===== src/rtl/systolic_pe_acc_if.sv =====
// Operand, forwarding and result-drain signals of one systolic processing element.
// The driver of the element uses master; the element uses slave.
interface systolic_pe_acc_if #(
  parameter int A_WIDTH   = 8,
  parameter int B_WIDTH   = 8,
  parameter int ACC_WIDTH = 24
);
  logic                 clear;
  logic                 in_valid;
  logic [A_WIDTH-1:0]   a_in;
  logic [B_WIDTH-1:0]   b_in;
  logic [A_WIDTH-1:0]   a_out;
  logic [B_WIDTH-1:0]   b_out;
  logic                 out_valid;
  logic                 res_valid;
  logic                 res_ready;
  logic [ACC_WIDTH-1:0] res_data;
  logic                 res_sat;
  logic                 overrun;

  modport master (
    output clear, in_valid, a_in, b_in, res_ready,
    input  a_out, b_out, out_valid, res_valid, res_data, res_sat, overrun
  );

  modport slave (
    input  clear, in_valid, a_in, b_in, res_ready,
    output a_out, b_out, out_valid, res_valid, res_data, res_sat, overrun
  );
endinterface


===== src/rtl/systolic_pe_acc.sv =====
// Systolic PE: forwards a/b east/south, accumulates a*b over K_DEPTH valid beats,
// then hands the window sum to a one-entry result buffer drained by valid/ready.
module systolic_pe_acc #(
  parameter int A_WIDTH   = 8,
  parameter int B_WIDTH   = 8,
  parameter int ACC_WIDTH = 24,
  parameter int K_DEPTH   = 4,
  parameter bit SIGNED    = 1'b0,
  parameter bit SATURATE  = 1'b0
) (
  input  logic                clk,
  input  logic                rst,
  systolic_pe_acc_if.slave    bus
);

  localparam int PW    = A_WIDTH + B_WIDTH;
  localparam int EW    = ACC_WIDTH + 1;
  localparam int CNT_W = (K_DEPTH > 1) ? $clog2(K_DEPTH) : 1;
  localparam logic [CNT_W-1:0] LAST_BEAT = CNT_W'(K_DEPTH - 1);

  typedef enum logic {
    RES_EMPTY,
    RES_FULL
  } res_state_e;

  // Operand forwarding
  logic [A_WIDTH-1:0] a_out_q;
  logic [B_WIDTH-1:0] b_out_q;
  logic               out_valid_q;

  // NOTE: clocked state uses non-blocking assignments so every register samples pre-edge values.
  always_ff @(posedge clk or posedge rst) begin
    if (rst) begin
      a_out_q     <= '0;
      b_out_q     <= '0;
      out_valid_q <= 1'b0;
    end else begin
      a_out_q     <= bus.a_in;
      b_out_q     <= bus.b_in;
      out_valid_q <= bus.in_valid;
    end
  end

  // Multiply-accumulate datapath
  logic [ACC_WIDTH-1:0]  acc_q, acc_d;
  logic [CNT_W-1:0]      cnt_q, cnt_d;
  logic                  wsat_q, wsat_d;

  logic signed [A_WIDTH:0] a_ext;
  logic signed [B_WIDTH:0] b_ext;
  logic signed [PW+1:0]    prod_full;
  logic signed [EW-1:0]    prod_ext;
  logic signed [EW-1:0]    acc_ext;
  logic signed [EW-1:0]    sum;
  logic                    ovf;
  logic [ACC_WIDTH-1:0]    acc_next;
  logic                    beat;
  logic                    final_beat;

  always_comb begin
    // An extra top bit makes one signed multiply serve both modes.
    a_ext     = {SIGNED & bus.a_in[A_WIDTH-1], bus.a_in};
    b_ext     = {SIGNED & bus.b_in[B_WIDTH-1], b_in_bits()};
    prod_full = a_ext * b_ext;
    prod_ext  = EW'(prod_full);
    acc_ext   = {SIGNED & acc_q[ACC_WIDTH-1], acc_q};
    sum       = acc_ext + prod_ext;
  end

  function automatic logic [B_WIDTH-1:0] b_in_bits();
    return bus.b_in;
  endfunction

  // NOTE: every always_comb output gets a default first, so no path can infer a latch.
  always_comb begin
    ovf      = 1'b0;
    acc_next = sum[ACC_WIDTH-1:0];
    if (SIGNED) begin
      ovf = sum[EW-1] ^ sum[EW-2];
    end else begin
      ovf = sum[EW-1];
    end
    if (SATURATE && ovf) begin
      if (SIGNED) begin
        acc_next = sum[EW-1] ? {1'b1, {(ACC_WIDTH-1){1'b0}}}
                             : {1'b0, {(ACC_WIDTH-1){1'b1}}};
      end else begin
        acc_next = '1;
      end
    end
  end

  assign beat       = bus.in_valid & ~bus.clear;
  assign final_beat = beat & (cnt_q == LAST_BEAT);

  always_comb begin
    acc_d  = acc_q;
    cnt_d  = cnt_q;
    wsat_d = wsat_q;
    if (bus.clear || final_beat) begin
      acc_d  = '0;
      cnt_d  = '0;
      wsat_d = 1'b0;
    end else if (beat) begin
      acc_d  = acc_next;
      cnt_d  = cnt_q + CNT_W'(1);
      wsat_d = wsat_q | ovf;
    end
  end

  always_ff @(posedge clk or posedge rst) begin
    if (rst) begin
      acc_q  <= '0;
      cnt_q  <= '0;
      wsat_q <= 1'b0;
    end else begin
      acc_q  <= acc_d;
      cnt_q  <= cnt_d;
      wsat_q <= wsat_d;
    end
  end

  // Result buffer: one entry, a new window sum may land while the old one drains.
  res_state_e           state_q;
  logic                 res_valid_q;
  logic [ACC_WIDTH-1:0] res_data_q;
  logic                 res_sat_q;
  logic                 overrun_q;

  always_ff @(posedge clk or posedge rst) begin
    if (rst) begin
      state_q     <= RES_EMPTY;
      res_valid_q <= 1'b0;
      res_data_q  <= '0;
      res_sat_q   <= 1'b0;
      overrun_q   <= 1'b0;
    end else begin
      case (state_q)
        RES_EMPTY: begin
          if (final_beat) begin
            state_q     <= RES_FULL;
            res_valid_q <= 1'b1;
            res_data_q  <= acc_next;
            res_sat_q   <= wsat_q | ovf;
          end
        end
        RES_FULL: begin
          if (final_beat) begin
            res_data_q <= acc_next;
            res_sat_q  <= wsat_q | ovf;
            if (!bus.res_ready) begin
              overrun_q <= 1'b1;
            end
          end else if (bus.res_ready) begin
            state_q     <= RES_EMPTY;
            res_valid_q <= 1'b0;
          end
        end
        default: begin
          state_q     <= RES_EMPTY;
          res_valid_q <= 1'b0;
        end
      endcase
      // A cleared cycle never carries a final beat, so this cannot race the set above.
      if (bus.clear) begin
        overrun_q <= 1'b0;
      end
    end
  end

  assign bus.a_out     = a_out_q;
  assign bus.b_out     = b_out_q;
  assign bus.out_valid = out_valid_q;
  assign bus.res_valid = res_valid_q;
  assign bus.res_data  = res_data_q;
  assign bus.res_sat   = res_sat_q;
  assign bus.overrun   = overrun_q;

endmodule


===== src/flat_wrapper.sv =====
// flat-port wrapper written by rule: the top's interface ports become plain ports
module systolic_pe_acc_flat 
#(
  parameter int A_WIDTH   = 8,
  parameter int B_WIDTH   = 8,
  parameter int ACC_WIDTH = 24,
  parameter int K_DEPTH   = 4,
  parameter bit SIGNED    = 1'b0,
  parameter bit SATURATE  = 1'b0
)
  (clk, rst, bus_clear, bus_in_valid, bus_a_in, bus_b_in, bus_res_ready, bus_a_out, bus_b_out, bus_out_valid, bus_res_valid, bus_res_data, bus_res_sat, bus_overrun);
  systolic_pe_acc_if #(.A_WIDTH(A_WIDTH), .B_WIDTH(B_WIDTH), .ACC_WIDTH(ACC_WIDTH)) bus_i ();
  input  logic clk;
  input  logic rst;
  input wire logic [$bits(bus_i.clear)-1:0] bus_clear;
  input wire logic [$bits(bus_i.in_valid)-1:0] bus_in_valid;
  input wire logic [$bits(bus_i.a_in)-1:0] bus_a_in;
  input wire logic [$bits(bus_i.b_in)-1:0] bus_b_in;
  input wire logic [$bits(bus_i.res_ready)-1:0] bus_res_ready;
  output wire logic [$bits(bus_i.a_out)-1:0] bus_a_out;
  output wire logic [$bits(bus_i.b_out)-1:0] bus_b_out;
  output wire logic [$bits(bus_i.out_valid)-1:0] bus_out_valid;
  output wire logic [$bits(bus_i.res_valid)-1:0] bus_res_valid;
  output wire logic [$bits(bus_i.res_data)-1:0] bus_res_data;
  output wire logic [$bits(bus_i.res_sat)-1:0] bus_res_sat;
  output wire logic [$bits(bus_i.overrun)-1:0] bus_overrun;
  assign bus_i.clear = bus_clear;
  assign bus_i.in_valid = bus_in_valid;
  assign bus_i.a_in = bus_a_in;
  assign bus_i.b_in = bus_b_in;
  assign bus_i.res_ready = bus_res_ready;
  assign bus_a_out = bus_i.a_out;
  assign bus_b_out = bus_i.b_out;
  assign bus_out_valid = bus_i.out_valid;
  assign bus_res_valid = bus_i.res_valid;
  assign bus_res_data = bus_i.res_data;
  assign bus_res_sat = bus_i.res_sat;
  assign bus_overrun = bus_i.overrun;
  systolic_pe_acc #(.A_WIDTH(A_WIDTH), .B_WIDTH(B_WIDTH), .ACC_WIDTH(ACC_WIDTH), .K_DEPTH(K_DEPTH), .SIGNED(SIGNED), .SATURATE(SATURATE)) u_core (.clk(clk), .rst(rst), .bus(bus_i));
endmodule

===== config.mk =====
export PLATFORM = ihp-sg13g2
export DESIGN_NAME = systolic_pe_acc_flat
export DESIGN_NICKNAME = d
export VERILOG_FILES = /design/src/rtl/systolic_pe_acc_if.sv /design/src/rtl/systolic_pe_acc.sv /design/src/flat_wrapper.sv
export SDC_FILE = /design/constraint.sdc
export NUM_CORES = 1
export LEC_CHECK = 0
export BUFFER_PORTS_ARGS = -buffer_cell sg13g2_buf_2
export CORE_ASPECT_RATIO = 1.4
export CORE_MARGIN = 20
export CORE_UTILIZATION = 55
export CTS_CLUSTER_SIZE = 7
export DETAILED_ROUTE_END_ITERATION = 7
export PLACE_DENSITY = 0.75
export SLEW_MARGIN = 15
export SYNTH_ARGS = -nofsm -noshare
export SYNTH_HDL_FRONTEND = slang
export SYNTH_SLANG_ARGS = --single-unit

===== constraint.sdc =====
create_clock -name clk -period 3.7 [get_ports clk]
set_input_delay 0 -clock clk [delete_from_list [all_inputs] [get_ports clk]]
set_output_delay 0 -clock clk [all_outputs]
set_load 0.1 [all_outputs]

# After elaboration in Yosys (flattened, before gate mapping)
# Index checks and enable logic that the tools add are counted.
[word_totals]
latchBits = 0
mem_count = 0
romBits = 0
regBits = 72
word_cells = 50
out_inout_bits = 44
inputBits = 21
ramBits = 0
[op_classes]
magnitude_cmp = 0
muxes = 20
multipliers = 1
div = 0
add_sub_neg = 2
eq_ne = 5
bitwise = 5
reduce_logical = 6
shifts = 0
[ops]
columns = ["cell", "n"]
rows = [
  ["$mux W24", 3],
  ["$add A25 B18 Y25", 1],
  ["$mul A8 B8 Y16", 1],
  ["$mux W1", 13],
  ["$ne A2 B2 Y1 const B", 3],
  ["$reduce_and A3 Y1", 2],
  ["$reduce_bool A2 Y1", 3],
  ["$mux W2", 2],
  ["$pmux W1 S2", 2],
  ["$add A2 B1 Y2 const B", 1],
  ["$and A1 B1 Y1", 2],
  ["$eq A2 B2 Y1 const B", 1],
  ["$ne A2 B1 Y1 const B", 1],
  ["$not A1 Y1", 2],
  ["$logic_or A1 B1 Y1", 1],
  ["$or A1 B1 Y1", 1],
]

# Longest topological paths before layout
# Gate-level depths: netlist (run 1).
[logic_depth]
depth_word = 6
mapped_depth = 29
depth_no_buf = 23

# Least setup slack after synthesis (run 1)
# No wires, ideal clock.
[synth_path]
kind = "input -> register"
start = "input port bus_b_in[5]"
end = "register u_core.res_data_q[22], in the netlist u_core.bus.res_data[22]"
path_buffers = 3
path_slack_ns = 0.408
cell_stages = 25
required_ns = 3.574
setup_time_ns = 0.126
arrival_ns = 3.165
cell_sequence = "buf_4 -> buf_4 -> nor2_1 -> or3_1 -> a221oi_1 -> xnor2_1 -> xor2_1 -> xnor2_1 -> xnor2_1 -> xnor2_1 -> nand3_1 -> a221oi_1 -> or2_1 -> o21ai_1 -> a221oi_1 -> o21ai_1 -> a21o_1 -> a221oi_1 -> nor3_1 -> o21ai_1 -> a22oi_1 -> buf_8 -> o21ai_1 -> xor2_1 -> o21ai_1"
[synth_via]
elab_chain_cells = 3
[synth_lines]
columns = ["item", "line_no", "source"]
rows = [
  ["from (decl)", "flat_wrapper.sv:18", "input wire logic [$bits(bus_i.b_in)-1:0] bus_b_in;"],
  ["$mul A8 B8 Y16", "systolic_pe_acc.sv:64", "prod_full = a_ext * b_ext;"],
  ["$add A25 B18 Y25", "systolic_pe_acc.sv:67", "sum = acc_ext + prod_ext;"],
  ["$mux W24", "systolic_pe_acc.sv:140, systolic_pe_acc.sv:148", ""],
  ["to (signal assigned)", "systolic_pe_acc.sv:143", "res_data_q <= acc_next;"],
  ["to (signal assigned)", "systolic_pe_acc.sv:149", "res_data_q <= acc_next;"],
  ["to (decl)", "systolic_pe_acc.sv:126", "logic [ACC_WIDTH-1:0] res_data_q;"],
]
# Every way passes these cells. The select of a mux whose other input is x is not followed.
# A chain may end at the register's enable or synchronous reset.

# Worst setup path in the final report (run 1)
[layout_path]
start = "input port bus_b_in[7]"
end = "register u_core.res_data_q[19], in the netlist u_core.bus.res_data[19]"
# Same word-level chain as after synthesis.

==> metrics, run 1 <==
status=finished, violations left; failing checks=max-fanout violations; XOR/XNOR Fraction of Synth Area=14.66%; Initial Utilization=57.14%; Netlist cell types=32; First DRT Iteration DRCs=256; top cell type's share of synthesized area=28.97%; flops & latches, synth=72; largest area contributor in the netlist=dfrbpq_1; Fmax=279.7 MHz; routed len/inst=20.69 µm; GRT Resource Usage Total=8.381%; Flop pwr share=32.7%; Yosys warnings=1; Final nets=1132; max_slew headroom=87.51%; Layout area overhead=18.80%; MaxCap Viol Count=0; die width=165.8 µm; DRC viols=0; synth top area cells=dfrbpq_1, xnor2_1, nand2_1; GRT overflow=0; min-delay worst type=in -> reg; Mapped Area=12180 µm²; vias in the first global route=6419; RSZ-0062 raised after global routing=true; CP endpoint kind=flip-flop; diodes inserted=0; die height=216.1 µm; total chip power=3.869 mW; CTS tree=done; sw power=1.374 mW; Finished Layout Cells=1117; syn_area_per_cell=13.14 µm²; worst vdd ir=6.751 mV; sequential area share after synthesis=28.97%; Comb pwr share=43.2%; first-pass GRT wire length=36840 µm; simple-gate share of the synthesized area=28.92%; largest net degree at the start of global routing=17; clock sink count=72; Post-DP HPWL=17460 µm; mux contribution to synthesized area=2.384%; detail-routed via count per cell=6.100; Startpoint Class=input port; maximum clock path buffer count=2; final worst-path cycle share=96.64%; final RePlAce weighted congestion=0.5570; CTS Buf Count=17; core area=21310 µm²; syn_nets=948; Switching Share=35.52%; initial antenna violation count=0; Worst-Skew Late Latency=0.30 ns; Crit Path Max Fanout=8; fraction of layout cells with a size suffix above 1=11.64%; clock power share=24.1%; Fin. Hold Viols=0; Final Max Tran Viols=0; clk root buf=buf_8; Placed Instances=1017; DR vias=6814; Storage cell area=3531 µm²; die area=35810 µm²; PortBufs=64; Pint=2.494 mW; Post-DRT Antenna Nets=0; clk_skew=0.01678 ns; critical path type=in -> reg; setup violators final=0; fin crit period=3.576 ns; synthesized instance count=927; static leakage=512.1 nW; Tapcells=0; Worst-path clk slew=0.03 ns; WP data required=3.88 ns; area of the multi-input gates=7849 µm²; largest family of logic cells by synthesized area=simple AND/OR/NAND/NOR gates; final wirelength=23110 µm; pwr dens=267.4 nW/µm²; I/O pin cnt=65; pins over their fanout limit=1; fill cell count=1109; compound-gate portion of the synthesized area=17.56%; row cnt=45; Worst Tran Pin Value=0.3133 ns; First-pass DRT Iterations=4; Critical Path AT=3.75 ns; H-Tree Depth=4
[through the flow]
step	hold WS, ns	cell area (µm²)	worst slack, ns	TNS, ns	utilization (%)
3_3_place_gp	0.1313	12740	0.005072	0	59.80
5_1_grt	0.02301	14470	-0.08508	-0.9002	67.88
4_1_cts	0.05946	13850	0.02236	0	64.98
6_report	0.03356	14470	0.1243	0	67.88
2_1_floorplan	0.03223	12180	0.4085	0	-
3_5_place_dp	0.1356	12740	-0.1011	-1.008	59.80
[per-layer routing]
| metal | vias to the layer above | wire [µm] | track usage, % |
|---|---|---|---|
| Metal2 | 3034 | 12430 | 21.35 |
| Metal5 | - | 0 | 0 |
| Metal3 | 177 | 9767 | 12.99 |
| Metal1 | 3603 | - | - |
| Metal4 | 0 | 909 | 0.1491 |
[layout make-up]
cell class | instances | share of cell area, %
multi-input cells | 755 | 54.26
repair buffers | 238 | 14.84
inverters | 27 | 1.016
clock buffers | 17 | 5.180
flip-flops and latches | 72 | 24.41
clock inverters | 8 | 0.3010
[path summary, 6_finish.rpt]
kind,from,to,slack (ns),cells past startpoint
worst max-delay path,bus_b_in[7],u_core.bus.res_data[19]$_DFFE_PP0P_,0.12,27
max in group asynchronous,rst,u_core.bus.res_data[14]$_DFFE_PP0P_,2.46,7
min in group asynchronous,rst,u_core.acc_q[3]$_DFFE_PP0P_,0.38,3
worst min register to register,u_core.state_q$_DFF_PP0_,u_core.bus.res_valid$_DFFE_PP0P_,0.28,1
worst min-delay path,bus_a_in[5],u_core.bus.a_out[5]$_DFF_PP0_,0.03,2
worst max register to register,u_core.acc_q[1]$_DFFE_PP0P_,u_core.bus.res_data[19]$_DFFE_PP0P_,0.21,25
[layout by cell type, fill, tap and decap left out, types with 14 or more instances in the layout]
master | netlist | final
buf_2 | 11 | 75
dfrbpq_1 | 72 | 70
and2_1 | 25 | 23
mux2_1 | 16 | 16
a22oi_1 | 19 | 19
buf_1 | 46 | 135
nor3_1 | 21 | 18
buf_16 | 0 | 16
nand2_1 | 147 | 143
xnor2_1 | 84 | 84
xor2_1 | 39 | 39
inv_1 | 27 | 35
nand4_1 | 20 | 20
nand3_1 | 35 | 35
a21oi_1 | 37 | 33
dlygate4sd3_1 | 0 | 14
o21ai_1 | 110 | 110
a221oi_1 | 20 | 20
nand2b_1 | 19 | 19
nor2_1 | 64 | 60
or2_1 | 20 | 20
a21o_1 | 22 | 22
[Yosys cell counts, drive strengths merged]
library cell,instances
xnor2,84
a21oi,39
inv,27
nand2,150
buf,73
nor3,22
xor2,39
or2,20
o21ai,110
or3,10
or4,5
a221oi,20
a21o,22
mux2,16
and4,5
nand3b,6
a22oi,19
dfrbpq,72
nand3,35
and3,13
nor2b,5
nor2,64
nand4,20
nor4,7
nand2b,19
and2,25
[worst max-delay path, cell delays in order]
cell           delay (ns)
dlygate4sd3_1        0.36
buf_2                0.11
buf_1                0.12
and3_1               0.10
a221oi_1             0.15
xnor2_1              0.17
buf_1                0.12
and2_1               0.08
a221oi_1             0.19
a21oi_2              0.10
buf_1                0.10
a221oi_1             0.15
o21ai_1              0.08
a21o_1               0.15
buf_1                0.08
xnor2_1              0.14
a221oi_1             0.22
o21ai_1              0.12
a21o_1               0.15
a221oi_1             0.26
nor3_2               0.09
o21ai_1              0.06
a22oi_1              0.14
buf_8                0.12
o21ai_1              0.13
xor2_1               0.17
o21ai_1              0.08
[registers in the layout, indices dropped and copies added, names as in the netlist, 2 cells and up]
register / count
u_core.acc_q: 24
u_core.bus.a_out: 8
u_core.bus.b_out: 8
u_core.bus.res_data: 24
u_core.cnt_q: 2
[cells by family after synthesis]
kind of cell,after synthesis
AND/OR/NAND/NOR,406
AO/OA/AOI/OAI,210
XOR/XNOR,123
buffers and inverters,100
flip-flops,72
multiplexers,16
[power groups by stage]
stage	sequential [mW]	combinational, mW	clock [mW]
2_1_floorplan	1.50	1.02	0
5_1_grt	1.28	1.83	0.986
3_5_place_dp	1.27	1.52	0
3_3_place_gp	1.27	1.50	0
4_1_cts	1.27	1.53	0.947
6_report	1.27	1.67	0.931
[timing repair]
| action | in CTS | in global routing |
|---|---|---|
| endpoints found under the setup margin | 0 | 22 |
| endpoints found under the hold margin | 24 | 0 |
| setup buffers | 0 | 56 |
| hold buffers | 19 | 0 |
| gates resized for setup | 0 | 45 |
Power figures use the tool's default switching activity.
==> run 2, diff against run 1 <==
--- a/config.mk
+++ b/config.mk
@@ -5,13 +5,14 @@
 export SDC_FILE = /design/constraint.sdc
 export NUM_CORES = 1
 export LEC_CHECK = 0
+export ABC_AREA = 1
 export BUFFER_PORTS_ARGS = -buffer_cell sg13g2_buf_2
 export CORE_ASPECT_RATIO = 1.4
 export CORE_MARGIN = 20
 export CORE_UTILIZATION = 55
 export CTS_CLUSTER_SIZE = 7
 export DETAILED_ROUTE_END_ITERATION = 7
-export PLACE_DENSITY = 0.75
+export PLACE_DENSITY = 0.76
 export SLEW_MARGIN = 15
 export SYNTH_ARGS = -nofsm -noshare
 export SYNTH_HDL_FRONTEND = slang
==> run 2 against run 1 <==
- the flow still finishes with violations (max-fanout violations)
- worst hold slack gained 0.16 ns
- combinational power decreased by 20%
- routed wire length is 18% lower
- final area is 16% lower
- sequential power is essentially flat
- final cell count down 14%
- worst setup slack gained 0.23 ns
- die area is 10% lower
- first-iteration DRC count is 5.1% lower
- non-clock buffer count is 110 lower
- count of clock-buffer cells in the layout did not move
==> metrics, run 2 <==
status=finished, violations left (unchanged); failing checks=max-fanout violations (unchanged); Critical Path Most Common Cell=nand2_2; Startpoint Class=input port (unchanged); routed len/inst=19.70 µm (was 20.69 µm); Reg2Reg Depth=30 (was 25); Critical Path AT=3.52 ns (was 3.75 ns); Mapped Area=10570 µm² (was 12180 µm²); top cell type's share of synthesized area=33.36% (was 28.97%); max incr delay on CP=0.35 ns (was 0.36 ns); setup TNS=0 ns (unchanged); Yosys warnings=1 (unchanged); Layout area overhead=15.49% (was 18.80%); initial antenna violation count=0 (unchanged); First DRT Iteration DRCs=243 (was 256); diodes inserted=0 (unchanged); core area=18520 µm² (was 21310 µm²); fin util=65.95% (was 67.88%); die width=157.2 µm (was 165.8 µm); r2r startpoint=u_core.acc_q[0]$_DFFE_PP0P_ (was u_core.acc_q[1]$_DFFE_PP0P_); fraction of layout cells with a size suffix above 1=16.11% (was 11.64%); largest area contributor in the netlist=dfrbpq_1 (unchanged); leading cell type in the layout, fill and taps excluded=nand2_1 (unchanged); row cnt=42 (was 45); vias in the first global route=5143 (was 6419); most frequent cells in the layout=nand2_1, inv_1, nand3_1, dfrbpq_1, buf_2 (was nand2_1, buf_1, o21ai_1, xnor2_1, buf_2); ys flop type=dfrbpq_1 (unchanged); DR vias=5267 (was 6814); sequential area share after synthesis=33.36% (was 28.97%); largest net degree at the start of global routing=17 (unchanged); static leakage=467.8 nW (was 512.1 nW); maximum clock path buffer count=2 (unchanged); MaxCap Viol Count=0 (unchanged); clock power share=26.4% (was 24.1%); Final Max Tran Viols=0 (unchanged); H-Tree Depth=4 (unchanged); Post-DP HPWL=14980 µm (was 17460 µm); pwr dens=286.8 nW/µm² (was 267.4 nW/µm²); synthesized instance count=834 (was 927); most common cell in the netlist=nand2_1 (unchanged); PortBufs=64 (unchanged); Worst setup startpoint=bus_a_in[1] (was bus_b_in[7]); Finished Layout Cells=962 (was 1117); worst vdd ir=6.210 mV (was 6.751 mV); CP endpoint kind=flip-flop (unchanged); final worst-path cycle share=90.38% (was 96.64%); Fin. Hold Viols=0 (unchanged); clk root buf=buf_8 (unchanged); total chip power=3.503 mW (was 3.869 mW); DRC viols=0 (unchanged); critical path type=in -> reg (unchanged); Crit Path Max Fanout=7 (was 8); detail-routed via count per cell=5.475 (was 6.100); Netlist cell types=31 (was 32); pre-CTS WS=0.2297 ns (was -0.1011 ns); min-delay worst type=in -> reg (unchanged); die height=204.1 µm (was 216.1 µm); Worst-Skew Late Latency=0.30 ns (about the same); die area=32080 µm² (was 35810 µm²); WP data required=3.88 ns (about the same); Flop pwr share=35.3% (was 32.7%); Placed Instances=910 (was 1017); Pint=2.325 mW (was 2.494 mW); flops & latches, synth=72 (unchanged); Switching Share=33.60% (was 35.52%); clock sink count=72 (unchanged); Worst-path clk slew=0.03 ns (about the same); Comb pwr share=38.3% (was 43.2%); worst hold path stage count=2 (unchanged); Post-DRT Antenna Nets=0 (unchanged); first-pass GRT wire length=30200 µm (was 36840 µm); final wirelength=18950 µm (was 23110 µm); GRT overflow=0 (unchanged); syn_nets=855 (was 948); CTS tree=done (unchanged); syn_area_per_cell=12.68 µm² (was 13.14 µm²); GRT Resource Usage Total=8.102% (was 8.381%); pins over their fanout limit=1 (unchanged); First-pass DRT Iterations=5 (was 4); clk_skew=0.01672 ns (was 0.01678 ns); max_slew headroom=88.58% (was 87.51%); I/O pin cnt=65 (unchanged); synth cell count leaders=nand2_1, inv_1, nand3_1, dfrbpq_1, xnor2_1 (was nand2_1, o21ai_1, xnor2_1, dfrbpq_1, nor2_1); synth top area cells=dfrbpq_1, nand2_1, xnor2_1 (was dfrbpq_1, xnor2_1, nand2_1); Worst Tran Pin Value=0.2863 ns (was 0.3133 ns); fin crit period=3.344 ns (was 3.576 ns); sw power=1.177 mW (was 1.374 mW); Tapcells=0 (unchanged); HP Start=bus_in_valid (was bus_a_in[5]); Initial Utilization=57.10% (was 57.14%); final RePlAce weighted congestion=0.5139 (was 0.5570); setup violators final=0 (unchanged); Final nets=977 (was 1132); Slowest-stage cell, CP=dlygate4sd3_1 (unchanged); CTS Buf Count=17 (unchanged); Fmax=299.0 MHz (was 279.7 MHz); min setup slack post-route=0.3559 ns (was 0.1243 ns); R2R Setup Slk=1.00 ns (was 0.21 ns)
## run 2: cell count changes in the layout (fill, tap and decap cells not counted), moves of 16 or more
cell,previous run,this run
inv_1,35,120
or2_1,20,2
xnor2_1,84,60
and2_1,23,5
buf_1,135,41
nand2_2,7,56
nand2_1,143,189
nand4_1,20,1
nand3_1,35,85
nor3_1,18,2
a221oi_1,20,0
o21ai_1,110,36
a21o_1,22,4
## run 2: area by class of cell
type | instances | area, µm²
clock buffers | 17 | 749.3
inverters | 116 | 642.3
multi-input cells | 621 | 6006
clock inverters | 8 | 43.55
flip-flops and latches | 72 | 3527
repair buffers | 128 | 1245
fillers | 984 | 6305
## run 2: metal layers
layer   global-route usage [%]  up-vias  wire [µm]
Metal1                       -     2913          -
Metal2                   21.90     2281      11000
Metal3                   11.55       73       7435
Metal4                       0        0        516
Metal5                       0        -          0
## run 2: cell families (layout without fill, tap and decap cells)
logic type                after synthesis  in the layout  synth area share [%]
and+or+nand+nor                       427            427                 33.85
buffers and inverters                 141            269                 9.849
xor gates and xnor gates               92             92                 12.63
DFF                                    72             72                 33.36
muxes                                  13             13                 2.231
AOI/OAI and AO/OA                      89             89                 8.080
## run 2: final timing paths
kind,endpoint
min,u_core.bus.out_valid$_DFF_PP0_
min in group asynchronous,u_core.bus.a_out[7]$_DFF_PP0_
min reg2reg,u_core.bus.res_data[21]$_DFFE_PP0P_
max reg2reg,u_core.bus.res_data[23]$_DFFE_PP0P_
max,u_core.bus.res_data[23]$_DFFE_PP0P_
max in group asynchronous,u_core.bus.res_data[2]$_DFFE_PP0P_
## run 2: power groups by stage
stage          Sequential, mW  Clock [mW]  Combinational [mW]
2_1_floorplan            1.45           0               0.889
3_3_place_gp             1.25           0                1.28
3_5_place_dp             1.25           0                1.30
4_1_cts                  1.24       0.934                1.33
5_1_grt                  1.25       0.966                1.47
6_report                 1.24       0.924                1.34
## run 2: what timing repair did
item / in CTS / in global routing
hold buffers: 21 / 0
setup endpoints to repair: 0 / 16
gates resized for setup: 0 / 1
setup buffers: 0 / 6
hold endpoints to repair: 25 / 0
## run 2: critical path: cells and delay by family
family          cells  cell delay, ns
buf+inv             4            0.70
xor+xnor            5            0.72
simple gates       27            2.01
compound gates      1            0.07
## run 2: metrics by stage
stage	hold WS, ns	cell area (µm²)
floorplan	0.03223	10570
global placement	0.1030	11020
detailed placement	0.1061	11020
CTS	0.1743	12160
global route	0.1693	12210
finish	0.1971	12210
==> run 3, diff against run 2 <==
--- a/config.mk
+++ b/config.mk
@@ -10,6 +10,7 @@
 export CORE_ASPECT_RATIO = 1.4
 export CORE_MARGIN = 20
 export CORE_UTILIZATION = 55
+export CTS_BUF_LIST = sg13g2_buf_4
 export CTS_CLUSTER_SIZE = 7
 export DETAILED_ROUTE_END_ITERATION = 7
 export PLACE_DENSITY = 0.76
==> run 3 against run 2 <==
- the flow still finishes with violations (max-fanout violations)
- combinational power barely moved
- first-iteration DRC count is 7.0% lower
- largest power group unchanged
- global-route usage is 0.30 points lower
==> metrics, run 3 (synthesis results as in run 2) <==
GRT overflow=0 (unchanged); Worst-Skew Late Latency=0.28 ns (was 0.30 ns); CTS Buf Count=17 (unchanged); most frequent cells in the layout=nand2_1, inv_1, nand3_1, dfrbpq_1, buf_2 (unchanged); failing checks=max-fanout violations (unchanged); clk root buf=buf_4 (was buf_8); GRT Resource Usage Total=7.804% (was 8.102%); r2r startpoint=u_core.acc_q[0]$_DFFE_PP0P_ (unchanged); fin crit period=3.355 ns (was 3.344 ns); max incr delay on CP=0.35 ns (about the same); final RePlAce weighted congestion=0.5139 (unchanged); Worst-path clk slew=0.05 ns (was 0.03 ns); leading cell type in the layout, fill and taps excluded=nand2_1 (unchanged); clock power share=12.1% (was 26.4%); R2R Setup Slk=1.01 ns (was 1.00 ns); status=finished, violations left (unchanged); clk_skew=0.007092 ns (was 0.01672 ns); pwr dens=248.5 nW/µm² (was 286.8 nW/µm²); Final Instance Area=11730 µm² (was 12210 µm²); reg2reg end=u_core.bus.res_data[23]$_DFFE_PP0P_ (unchanged); static leakage=478.3 nW (was 467.8 nW); first-pass GRT wire length=29190 µm (was 30200 µm); final wirelength=18190 µm (was 18950 µm); diodes inserted=0 (unchanged); Switching Share=36.73% (was 33.60%); setup violators final=0 (unchanged); critical path type=in -> reg (unchanged); DRC viols=0 (unchanged); Slowest-stage cell, CP=dlygate4sd3_1 (unchanged); vias in the first global route=5090 (was 5143); PortBufs=64 (unchanged); Flop pwr share=42.3% (was 35.3%); Finished Layout Cells=964 (was 962); maximum clock path buffer count=2 (unchanged); die area=32080 µm² (unchanged); clock sink count=72 (unchanged); Reg2Reg Depth=30 (unchanged); final worst-path cycle share=90.66% (was 90.38%); CP endpoint kind=flip-flop (unchanged); First-pass DRT Iterations=5 (unchanged); H-Tree Depth=4 (unchanged); detail-routed via count per cell=5.398 (was 5.475); row cnt=42 (unchanged); fraction of layout cells with a size suffix above 1=16.29% (was 16.11%); Crit Path Max Fanout=7 (unchanged); WP data required=3.86 ns (was 3.88 ns); initial antenna violation count=0 (unchanged); Layout area overhead=10.91% (was 15.49%); die width=157.2 µm (unchanged); max_slew headroom=89.11% (was 88.58%); Initial Utilization=57.10% (unchanged); Placed Instances=910 (unchanged); die height=204.1 µm (unchanged); area post-placement=11020 µm² (unchanged); worst hold path stage count=2 (unchanged); Pint=1.843 mW (was 2.325 mW); Startpoint Class=input port (unchanged); Fin. Hold Viols=0 (unchanged); worst vdd ir=7.466 mV (was 6.210 mV); largest net degree at the start of global routing=17 (unchanged); Worst Tran Pin Value=0.2731 ns (was 0.2863 ns); fin util=63.34% (was 65.95%); sw power=1.070 mW (was 1.177 mW); Post-DP HPWL=14980 µm (unchanged); Min-Delay Endpoint=u_core.bus.b_out[0]$_DFF_PP0_ (was u_core.bus.out_valid$_DFF_PP0_); core area=18520 µm² (unchanged); min-delay worst type=in -> reg (unchanged); Comb pwr share=45.6% (was 38.3%); Fmax=298.1 MHz (was 299.0 MHz); I/O pin cnt=65 (unchanged); DR vias=5204 (was 5267); First DRT Iteration DRCs=226 (was 243); Critical Path AT=3.51 ns (was 3.52 ns); Final nets=979 (was 977); Tapcells=0 (unchanged); MaxCap Viol Count=0 (unchanged); CTS tree=done (unchanged); routed len/inst=18.87 µm (was 19.70 µm); Final Max Tran Viols=0 (unchanged); Post-DRT Antenna Nets=0 (unchanged); pins over their fanout limit=1 (unchanged); HP Start=bus_b_in[0] (was bus_in_valid); Critical Path Most Common Cell=nand2_2 (unchanged)
run 3: worst max path at each step:
| stage | from | to | slack [ns] |
|---|---|---|---|
| floorplan | bus_a_in[1] | u_core.acc_q[23]$_DFFE_PP0P_ | 0.96 |
| global placement | bus_a_in[2] | u_core.acc_q[23]$_DFFE_PP0P_ | 0.37 |
| detailed placement | bus_a_in[2] | u_core.bus.res_data[23]$_DFFE_PP0P_ | 0.23 |
| CTS | bus_a_in[2] | u_core.bus.res_data[23]$_DFFE_PP0P_ | 0.14 |
| global route | bus_a_in[1] | u_core.bus.res_data[23]$_DFFE_PP0P_ | -0.004 |
| finish | bus_a_in[1] | u_core.bus.res_data[23]$_DFFE_PP0P_ | 0.35 |
run 3: metrics by stage:
| step | setup slack, ns | hold slack, ns | total power, mW | TNS, ns |
|---|---|---|---|---|
| 6_report | 0.3454 | 0.1998 | 2.914 | 0 |
| 5_1_grt | -0.004217 | 0.1635 | 3.102 | -0.004217 |
| 4_1_cts | 0.1427 | 0.1711 | 2.916 | 0 |
| 3_5_place_dp | 0.2297 | 0.1061 | 2.548 | 0 |
| 3_3_place_gp | 0.3702 | 0.1030 | 2.527 | 0 |
| 2_1_floorplan | 0.9585 | 0.03223 | 2.343 | 0 |
run 3: critical path, delay by kind of cell:
kind          cells  cell delay (ns)
xor+xnor          6             0.86
buf+inv           4             0.70
simple gates     28             1.94
run 3: cell type report:
| type | count | area [µm²] |
|---|---|---|
| Clock buffer | 17 | 246.8 |
| Clock inverter | 8 | 43.55 |
| Fill cell | 1037 | 6789 |
| Inverter | 116 | 642.3 |
| Multi-Input combinational cell | 621 | 6006 |
| Sequential cell | 72 | 3527 |
| Timing Repair Buffer | 130 | 1263 |
run 3: per-layer routing:
metal	routed length, µm	GRT usage, %	vias up
Metal1	-	-	2917
Metal2	10250	20.45	2214
Metal3	7380	11.64	73
Metal4	562	0	0
Metal5	0	0	-
run 3: timing repair:
action | CTS | global route
endpoints found under the hold margin | 25 | 0
setup buffers | 0 | 8
setup endpoints to repair | 0 | 16
hold buffers | 21 | 0
gates resized for setup | 0 | 3
run 3: power groups by stage:
stage	clock network (mW)	registers, mW	logic, mW
after floorplan	0	1.45	0.889
after global placement	0	1.25	1.28
after detailed placement	0	1.25	1.30
after CTS	0.364	1.24	1.32
after global routing	0.397	1.24	1.46
final	0.352	1.23	1.33
